<file path="config.mk">
export PLATFORM = ihp-sg13g2
export DESIGN_NAME = count_capture_fifo
export DESIGN_NICKNAME = d
export VERILOG_FILES = /design/src/rtl/count_capture_fifo.sv
export SDC_FILE = /design/constraint.sdc
export NUM_CORES = 1
export LEC_CHECK = 0
export BUFFER_PORTS_ARGS = -buffer_cell sg13g2_buf_2
export CAP_MARGIN = 20
export CORE_MARGIN = 20
export CORE_UTILIZATION = 40
export CTS_BUF_LIST = sg13g2_buf_8
export DETAILED_ROUTE_END_ITERATION = 10
export MAX_ROUTING_LAYER = Metal4
export SYNTH_ARGS = -nofsm -noshare
export SYNTH_HDL_FRONTEND = slang
export SYNTH_SLANG_ARGS = --single-unit
</file>
<file path="constraint.sdc">
create_clock -name clk -period 1.2 [get_ports clk]
set_clock_uncertainty 0.2 [all_clocks]
set_input_delay 0.12 -clock clk [delete_from_list [all_inputs] [get_ports clk]]
set_output_delay 0.12 -clock clk [all_outputs]
set_load 0.02 [all_outputs]
</file>
<file path="src/rtl/count_capture_fifo.sv">
`default_nettype none
// ============================================================================
// Module  : count_capture_fifo
// Purpose : Captures `count` into a show-ahead FIFO on each rising edge of
//           trig and hands entries to a valid/ready sink. With the macro
//           CAP_WRAP_EXT_EN each entry also carries a counter-wrap tally.
// Rev     : 1.0
// ============================================================================
module count_capture_fifo #(
  parameter int WIDTH = 4,
  parameter int DEPTH = 4,
  parameter int EXT_W = 4,
`ifdef CAP_WRAP_EXT_EN
  localparam int DW   = EXT_W + WIDTH
`else
  localparam int DW   = WIDTH
`endif
) (
  input  logic                     clk,
  input  logic                     rst,
  input  logic [WIDTH-1:0]         count,
  input  logic                     trig,
  input  logic                     clr_ovf,
  input  logic                     cap_ready,
  output logic                     cap_valid,
  output logic [DW-1:0]            cap_data,
  output logic [$clog2(DEPTH):0]   level,
  output logic                     full,
  output logic                     empty,
  output logic                     overflow
);

  localparam int              AW     = $clog2(DEPTH);
  localparam int              LW     = AW + 1;
  localparam logic [LW-1:0]   C_FULL = LW'(DEPTH);

  if (DEPTH < 2 || (DEPTH & (DEPTH - 1)) != 0 || EXT_W < 1) begin : g_cfg_check
    $error("count_capture_fifo: DEPTH must be a power of 2 >= 2 and EXT_W >= 1");
  end

  logic [DW-1:0]    r_mem [DEPTH];
  logic [AW-1:0]    r_wr_ptr;
  logic [AW-1:0]    r_rd_ptr;
  logic [LW-1:0]    r_level;
  logic             r_trig_q;
  logic             r_overflow;

  logic             w_push_req;
  logic             w_pop;
  logic             w_push;
  logic             w_drop;
  logic             w_full;
  logic             w_empty;
  logic [DW-1:0]    w_wdata;

  assign w_full     = (r_level == C_FULL);
  assign w_empty    = (r_level == '0);
  assign w_push_req = trig & ~r_trig_q;
  assign w_pop      = ~w_empty & cap_ready;
  // A push into a full FIFO survives only if the head leaves on the same edge.
  assign w_push     = w_push_req & (~w_full | w_pop);
  assign w_drop     = w_push_req & w_full & ~w_pop;

`ifdef CAP_WRAP_EXT_EN
  logic [EXT_W-1:0] r_wrap_cnt;
  logic [EXT_W-1:0] w_wrap_next;
  logic [WIDTH-1:0] r_count_q;

  assign w_wrap_next = r_wrap_cnt + EXT_W'((r_count_q == '1) && (count == '0));
  assign w_wdata     = {w_wrap_next, count};

  always_ff @(posedge clk or posedge rst) begin
    if (rst) begin
      r_wrap_cnt <= '0;
      r_count_q  <= '0;
    end else begin
      r_wrap_cnt <= w_wrap_next;
      r_count_q  <= count;
    end
  end
`else
  assign w_wdata = count;
`endif

  // trig_q resets high so a trig held across reset release is not an edge.
  always_ff @(posedge clk or posedge rst) begin
    if (rst) begin
      r_wr_ptr   <= '0;
      r_rd_ptr   <= '0;
      r_level    <= '0;
      r_trig_q   <= 1'b1;
      r_overflow <= 1'b0;
    end else begin
      r_trig_q <= trig;
      if (w_push) begin
        r_wr_ptr <= r_wr_ptr + 1'b1;
      end
      if (w_pop) begin
        r_rd_ptr <= r_rd_ptr + 1'b1;
      end
      case ({w_push, w_pop})
        2'b10:   r_level <= r_level + 1'b1;
        2'b01:   r_level <= r_level - 1'b1;
        default: r_level <= r_level;
      endcase
      if (w_drop) begin
        r_overflow <= 1'b1;
      end else if (clr_ovf) begin
        r_overflow <= 1'b0;
      end
    end
  end

  always_ff @(posedge clk) begin
    if (w_push) begin
      r_mem[r_wr_ptr] <= w_wdata;
    end
  end

  assign cap_valid = ~w_empty;
  assign cap_data  = w_empty ? '0 : r_mem[r_rd_ptr];
  assign level     = r_level;
  assign full      = w_full;
  assign empty     = w_empty;
  assign overflow  = r_overflow;

endmodule
`default_nettype wire

</file>
==> reports/metrics.yaml, run 1 <==
cp-startpoint: "r_rd_ptr[0]"
postRouteAntennaNets: 0
p_sw_mw: 0.649
cts_buffer_depth: 2
io_pins: 20
htreeDepth: 2
cts_sinks: 25
syn_avg_cell_area_um2: 22.0
seq_area_frac_synth: 0.540
antenna_found_initial: 0
grt_pass1_wl_um: 6110
place.gp.congestion: 0.582
nets: 165
syn_area_um2: 2270
synth_comb_area_leader: "multiplexers"
violations: "hold timing"
layout_setup_ws_ns: 0.0429
yosysTopAreaCellShare: 0.540
cts_tree: "built"
rsz0062_at_grt: "true"
yosysTopAreaCell: "dfrbpq_1"
cts_buffers: 5
drtIter0Drc: 47
pre_cts_ws_ns: 0.0633
seqPwrFrac: 0.580
cts_root_buf: "buf_8"
arrival_ns: 0.84
wire_per_inst_um: 23.2
multiInputGateArea_um2: 893
coreArea_um2: 5380
leakage_nw: 179
grt.total_usage: 0.0580
clk_latency_ns: 0.14
synth.most_common_cell: "dfrbpq_1"
fmax_ghz: 0.864
grt_pass1_vias: 948
cp.required_ns: 0.88
final_layout_size_suffix_gt1_frac: 0.236
worstSetupPathType: "flip-flop to output pin"
tns_ns: 0
muxShareOfSynthArea: 0.204
fin_crit_sh: 0.964
area_growth_syn_to_layout_pct: 23.5
firstDrtPassIters: 4
hold_ws_ns: -0.000245
p_int_mw: 2.43
maxCapViolCount: 0
row_count: 19
dieArea_um2: 13300
start_kind: "flip-flop"
synth_commonest_cells: "dfrbpq_1 (25), mux2_1 (16), inv_1 (9)"
r2r_start: "level[0]"
yosys.area_share.simple: 0.124
utilization: 0.520
clkTransAtPathRegs_ns: 0.03
synthFlopType: "dfrbpq_1"
seqCellArea_um2: 1230
drc_errors: 0
min_period_ns: 1.16
routed_wl_um: 3640
port_buffers: 19
combPwrFrac: 0.252
hpwl_um: 2830
netlist_top_cells_area: "dfrbpq_1 (54%), mux2_1 (13%), mux4_1 (6.7%), xnor2_1 (2.6%), inv_1 (2.2%)"
ys_ff_latch: 25
tap-cell-count: 0
synth_compound_area_frac: 0.0344
dieWidth_um: 115
yosysWarningCount: 1
overflow: 0
max_slew_margin: 0.907
avgViaCountPerCell: 5.47
holdPathStages: 2
syn_inst: 103
hold_viol_final: 1
cp_max_fo: 6
initial_core_util: 0.421
fanout_violations: 0
status: "finished with violations"
die_h_um: 115
vdd_drop_max_v: 0.00426
hp-class: "input port to flip-flop"
fillCellCount: 295
end_kind: "output pin"
design_area_um2: 2800
grt_start_max_net_pins: 9
min_from: "count[3]"
power.share.clock: 0.168
swShare: 0.211
antenna_cells: 0
reg2regPathDepth: 4
yosysUniqueCellTypes: 26
synth_xor_area_frac: 0.0256
worst_pin_slew_ns: 0.232
power.density_nw_per_um2: 1100
finalSetupViolations: 0
vias: 859
maxSlewViolCount: 0
dpl-instance-area_um2: 2520
critical path, cell delays in order (launching register included):
cell	delay (ns)
dfrbpq_2	0.27
mux4_1	0.26
nor2b_1	0.08
buf_2	0.10
cell type report:
| type | count | share of cell area |
|---|---|---|
| sequential | 25 | 0.439 |
| inverter | 9 | 0.0175 |
| clock buffer | 5 | 0.0422 |
| tie | 16 | 0.0415 |
| multi-input combinational | 62 | 0.319 |
| timing repair buffer | 37 | 0.135 |
| clock inverter | 3 | 0.00584 |
stage by stage:
stage | power, mW | std cells
6_report | 3.08 | 157
3_3_place_gp | 2.52 | 141
4_1_cts | 3.09 | 156
5_1_grt | 3.22 | 157
3_5_place_dp | 2.55 | 141
2_1_floorplan | 2.34 | 118
placed cells by master (no fill, tap or decap):
cell	Yosys	final
nand3_1	4	4
a21oi_1	4	4
and4_2	0	3
buf_1	1	7
and2_1	1	1
dfrbpq_1	25	23
xnor2_1	4	4
a221oi_1	1	1
buf_8	0	5
or2_1	1	1
mux2_2	1	1
nor3_2	0	1
dlygate4sd3_1	0	6
nand3b_1	2	2
buf_2	1	22
nand2_1	4	4
nor2b_1	4	4
inv_1	9	12
dfrbpq_2	0	2
nand2b_1	2	2
mux2_1	16	16
nor2_1	2	2
mux4_1	4	4
buf_4	3	2
tiehi	1	16
nand4_1	2	2
nor3_1	3	2
o21ai_1	3	3
nor2_2	1	1
path summary, 6_finish.rpt:
path	endpoint	slack, ns
max reg2reg	r_mem[3][1]	0.09
max	cap_data[3]	0.04
max in group asynchronous	r_rd_ptr[0]	0.15
min reg2reg	overflow	0.09
min in group asynchronous	r_trig_q	0.35
min	r_mem[3][3]	-0.0002
state kept, by name, summed over array words and instances, names as in the netlist:
register,count
r_mem,16
level,3
r_rd_ptr,2
r_wr_ptr,2
overflow,1
r_trig_q,1
power groups by stage:
stage | sequential, mW | combinational [mW] | clock (mW)
2_1_floorplan | 1.72 | 0.620 | 0
3_3_place_gp | 1.79 | 0.733 | 0
3_5_place_dp | 1.80 | 0.749 | 0
4_1_cts | 1.79 | 0.770 | 0.528
5_1_grt | 1.82 | 0.844 | 0.561
6_report | 1.79 | 0.776 | 0.517
per-layer routing:
layer / global-route usage / part of all wire / wire length [um] / vias up
Metal1: - / - / - / 476
Metal5: - / 0 / 0 / -
Metal3: 0.0614 / 0.41 / 1500 / 8
Metal4: 0 / 0.0077 / 28 / 0
Metal2: 0.112 / 0.58 / 2110 / 375
cell families (layout without fill, tap and decap cells):
logic type | count (synthesis) | after routing
flops | 25 | 25
mux | 21 | 21
buf+inv | 15 | 54
xor+xnor | 4 | 4
simple gates | 29 | 29
other cells | 1 | 16
compound gates | 8 | 8
repair_timing:
| action | CTS | global route |
|---|---|---|
| setup endpoints to repair | 5 | 20 |
| setup buffers | 1 | 1 |
| endpoints found under the hold margin | 11 | 0 |
| resized for setup | 2 | 7 |
| pin swaps | 1 | 2 |
| hold buffers | 6 | 0 |
Note: power is estimated with default switching activity, not from simulation.
==> run 2, diff against run 1 <==
--- a/config.mk
+++ b/config.mk
@@ -12,6 +12,8 @@
 export CTS_BUF_LIST = sg13g2_buf_8
 export DETAILED_ROUTE_END_ITERATION = 10
 export MAX_ROUTING_LAYER = Metal4
+export RECOVER_POWER = 100
+export REMOVE_ABC_BUFFERS = 1
 export SYNTH_ARGS = -nofsm -noshare
 export SYNTH_HDL_FRONTEND = slang
 export SYNTH_SLANG_ARGS = --single-unit
==> run 2 against run 1 <==
Compared with the run above:
- the flow now finishes without violations
- die area is the same
- critical endpoint is now cap_data[0]
- worst hold slack better by 0.0093 ns
- sequential share of layout area decreased by 0.43 points
- critical path type unchanged
- clock power is essentially flat
- critical path depth did not move
- cell count increased by 0.64%
- largest cell class unchanged
- maximum frequency is 0.64% higher
- final area increased by 0.84%
- flip-flop and latch count is the same
- core utilization rose by 0.44 points
==> reports/metrics.yaml, run 2 (synthesis gave the netlist of run 1 again) <==
status: "finished clean"
htreeDepth: 2
whs_endpoint: "r_trig_q"
grt_start_max_net_pins: 9
dpl-instance-area_um2: 2510
drc_errors: 0
fin_crit_sh: 0.958
dieWidth_um: 115
final_layout_size_suffix_gt1_frac: 0.190
cts_buffer_depth: 2
io_pins: 20
grt.total_usage: 0.0561
die_h_um: 115
firstDrtPassIters: 4
maxCapViolCount: 0
routed_wl_um: 3540
cp_max_fo: 6
cts_root_buf: "buf_8"
layout_commonest_cell: "dfrbpq_1"
place.gp.congestion: 0.581
crit_slowest_cell: "dfrbpq_2"
cts_buffers: 5
drtIter0Drc: 25
fmax_ghz: 0.870
row_count: 19
nets: 166
coreArea_um2: 5380
cpPeakStageDelay_ns: 0.26
hold_viol_final: 0
dieArea_um2: 13300
clkTransAtPathRegs_ns: 0.03
grt_pass1_vias: 927
cts_sinks: 25
arrival_ns: 0.83
area_growth_syn_to_layout_pct: 24.5
maxSlewViolCount: 0
reg2regPathDepth: 5
end_kind: "output pin"
start_kind: "flip-flop"
holdPathStages: 3
vdd_drop_max_v: 0.00688
cts_tree: "built"
fanout_violations: 0
postRouteAntennaNets: 0
power.density_nw_per_um2: 1110
grt_pass1_wl_um: 5950
worstReg2RegEnd: "r_mem[3][0]"
tap-cell-count: 0
hp-class: "input port to flip-flop"
top_register: "r_mem"
avgViaCountPerCell: 5.32
design_area_um2: 2820
min_from: "trig"
hold_ws_ns: 0.00909
largest_register_ffs: 16
finalSetupViolations: 0
grt_busiest_layer: "Metal2"
use_metal2: 0.115
clk_latency_ns: 0.14
leakage_nw: 178
antenna_found_initial: 0
hpwl_um: 2750
initial_core_util: 0.421
worst_pin_slew_ns: 0.215
max_slew_margin: 0.914
layout_common_cells: "dfrbpq_1 (24), mux2_1 (16), tiehi (16)"
port_buffers: 19
r2r_start: "level[0]"
wire_per_inst_um: 22.4
grt_use_metal4: 0
antenna_cells: 0
min_period_ns: 1.15
r2r_slack_ns: 0.06
overflow: 0
cp.required_ns: 0.88
metal3_usage: 0.0543
vias: 840
path_cells: "mux4_1, nor2b_2, buf_8"
worstSetupPathType: "flip-flop to output pin"
[run 2: area by class of cell]
type	count	area, um^2
Multi-Input combinational cell	62	891
Fill cell	299	2560
Tie cell	16	116
Timing Repair Buffer	38	405
Sequential cell	25	1230
Clock inverter	3	16.3
Clock buffer	5	118
Inverter	9	49.0
[run 2: per-stage QoR]
step                      power, mW  instances  setup WS, ns  TNS (ns)  utilization
after floorplan                2.31        112        -0.208    -0.472            -
after global placement         2.52        141        0.0823         0        0.468
after detailed placement       2.54        141        0.0280         0        0.468
after CTS                      3.09        155        0.0219         0        0.513
after global routing           3.26        158       -0.0129   -0.0456        0.525
final                          3.12        158        0.0502         0        0.525
[run 2: where the power goes]
group	switching [mW]	total, mW	internal [mW]
logic	0.275	0.824	0.549
registers	0.171	1.78	1.61
clock network	0.202	0.517	0.315
total	0.648	3.12	2.47
[run 2: worst max-delay path by stage]
stage                           start          end  slack, ns  cells past startpoint
after floorplan              level[1]  r_rd_ptr[1]      -0.21                      4
after global routing         level[0]  r_mem[3][0]      -0.01                      5
after detailed placement     r_trig_q  r_mem[2][0]       0.03                      3
after CTS                    r_trig_q  r_mem[2][3]       0.02                      3
after global placement    r_rd_ptr[0]  cap_data[0]       0.08                      3
final                     r_rd_ptr[0]  cap_data[0]       0.05                      3
[run 2: timing repair]
item | CTS | global route
gates resized for setup | 3 | 6
hold buffers | 6 | 0
pin swaps | 0 | 1
endpoints found under the hold margin | 12 | 0
setup endpoints to repair | 5 | 21
setup buffers | 0 | 3
gates cloned | 0 | 0
[run 2: critical path, delay by kind of cell, from the launching register on]
kind	cells	cell delay, ns
flops	1	0.26
mux	1	0.25
simple gates	1	0.09
buf+inv	1	0.08
[run 2: layer usage]
layer	vias to the layer above	routed length [um]
Metal4	0	0
Metal5	-	0
Metal1	477	-
Metal2	363	2190
Metal3	0	1350
==> run 3, diff against run 2 <==
--- a/config.mk
+++ b/config.mk
@@ -12,6 +12,7 @@
 export CTS_BUF_LIST = sg13g2_buf_8
 export DETAILED_ROUTE_END_ITERATION = 10
 export MAX_ROUTING_LAYER = Metal4
+export PLACE_DENSITY = 0.63
 export RECOVER_POWER = 100
 export REMOVE_ABC_BUFFERS = 1
 export SYNTH_ARGS = -nofsm -noshare
==> run 3 against run 2 <==
Compared with the run above:
- sequential share of layout area up 0.57 points
- via count up 1.8%
- non-clock buffer count down 1
- worst hold slack worse by 0.00073 ns
- combinational power down 4.9%
- core utilization down 0.67 points
==> reports/metrics.yaml, run 3 (synthesis gave the netlist of run 1 again) <==
grt_pass1_wl_um: 5960
power.density_nw_per_um2: 1110
hold_viol_final: 0
seqPwrFrac: 0.574
htreeDepth: 2
grt_pass1_vias: 933
hpwl_um: 2800
port_buffers: 19
holdPathStages: 3
finalPower_mw: 3.10
postRouteAntennaNets: 0
path_cells: "mux4_1, nor2b_1, buf_2"
top_register: "r_mem"
antenna_found_initial: 0
vdd_drop_max_v: 0.00658
power.share.clock: 0.173
final_layout_size_suffix_gt1_frac: 0.159
status: "finished clean"
cts_buffers: 5
overflow: 0
cts_sinks: 25
layout_common_cells: "dfrbpq_1 (24), mux2_1 (16), tiehi (16)"
initial_core_util: 0.421
drtIter0Drc: 34
largest_register_ffs: 16
avgViaCountPerCell: 5.45
grt.total_usage: 0.0570
combPwrFrac: 0.253
dpl-instance-area_um2: 2510
wire_per_inst_um: 23.4
dieArea_um2: 13300
leakage_nw: 179
grt_start_max_net_pins: 9
cp_max_fo: 5
cts_root_buf: "buf_8"
area_growth_syn_to_layout_pct: 22.9
clkTransAtPathRegs_ns: 0.03
finalSetupViolations: 0
layout_commonest_cell: "dfrbpq_1"
firstDrtPassIters: 4
cts_buffer_depth: 2
row_count: 19
crit_family: "flip-flops"
maxSlewViolCount: 0
nets: 165
cts_tree: "built"
tap-cell-count: 0
max_slew_margin: 0.909
coreArea_um2: 5380
worst_pin_slew_ns: 0.229
reg2regPathDepth: 3
rsz0062_at_grt: "false"
end_kind: "output pin"
place.gp.congestion: 0.581
hold_ws_ns: 0.00837
start_kind: "flip-flop"
critPathBufInv: 1
design_area_um2: 2790
cpPeakStageDelay_ns: 0.26
swShare: 0.215
cp.required_ns: 0.88
min_period_ns: 1.15
clk_latency_ns: 0.15
worstSetupPathType: "flip-flop to output pin"
die_h_um: 115
antenna_cells: 0
io_pins: 20
drc_errors: 0
routed_wl_um: 3680
dieWidth_um: 115
maxCapViolCount: 0
vias: 855
cp.depth: 3
arrival_ns: 0.83
hp-class: "input port to flip-flop"
fmax_ghz: 0.872
fin_crit_sh: 0.955
crit_slowest_cell: "dfrbpq_2"
p_int_mw: 2.43
p_sw_mw: 0.667
fanout_violations: 0
[run 3: final cells by class]
type,count,area [um^2]
fill,299,2590
timing repair buffer,37,372
inverter,9,49.0
multi-input combinational,62,887
tie,16,116
clock inverter,3,16.3
sequential,25,1230
clock buffer,5,118
[run 3: final timing paths]
kind	startpoint	end	slack, ns
min	cap_ready	overflow	0.008
min in group asynchronous	rst	r_trig_q	0.35
min reg2reg	overflow	overflow	0.08
max reg2reg	r_trig_q	r_mem[3][2]	0.07
max	r_rd_ptr[0]	cap_data[1]	0.05
max in group asynchronous	rst	overflow	0.15
[run 3: timing repair]
| item | 4_1_cts | 5_1_grt |
|---|---|---|
| endpoints found under the setup margin | 5 | 8 |
| gates resized for setup | 3 | 2 |
| hold buffers | 6 | 0 |
| setup buffers | 0 | 2 |
| endpoints found under the hold margin | 16 | 0 |
| pin swaps | 0 | 2 |
[run 3: per-stage QoR]
step                      setup TNS, ns   util  worst slack (ns)  cells
after global routing                  0  0.518           0.00484    157
final                                 0  0.518            0.0534    157
after global placement                0  0.468            0.0801    141
after detailed placement              0  0.468            0.0263    141
after CTS                             0  0.513            0.0148    155
after floorplan                  -0.472      -            -0.208    112
[run 3: worst reg2reg max path, stage delays in order, from the launching register on]
cell      delay, ns
dfrbpq_1       0.21
and2_1         0.14
and4_1         0.27
mux2_1         0.19
[run 3: power groups by stage]
| stage | registers [mW] | clock network (mW) | logic (mW) |
|---|---|---|---|
| after floorplan | 1.75 | 0 | 0.560 |
| after global placement | 1.79 | 0 | 0.733 |
| after detailed placement | 1.80 | 0 | 0.746 |
| after CTS | 1.79 | 0.546 | 0.767 |
| after global routing | 1.81 | 0.571 | 0.850 |
| final | 1.78 | 0.535 | 0.784 |
[run 3: per-layer routing]
layer | vias to the layer above | global-route usage | wire (um)
Metal1 | 476 | - | -
Metal2 | 373 | 0.115 | 2250
Metal3 | 6 | 0.0562 | 1400
Metal4 | 0 | 0 | 26
Metal5 | - | - | 0
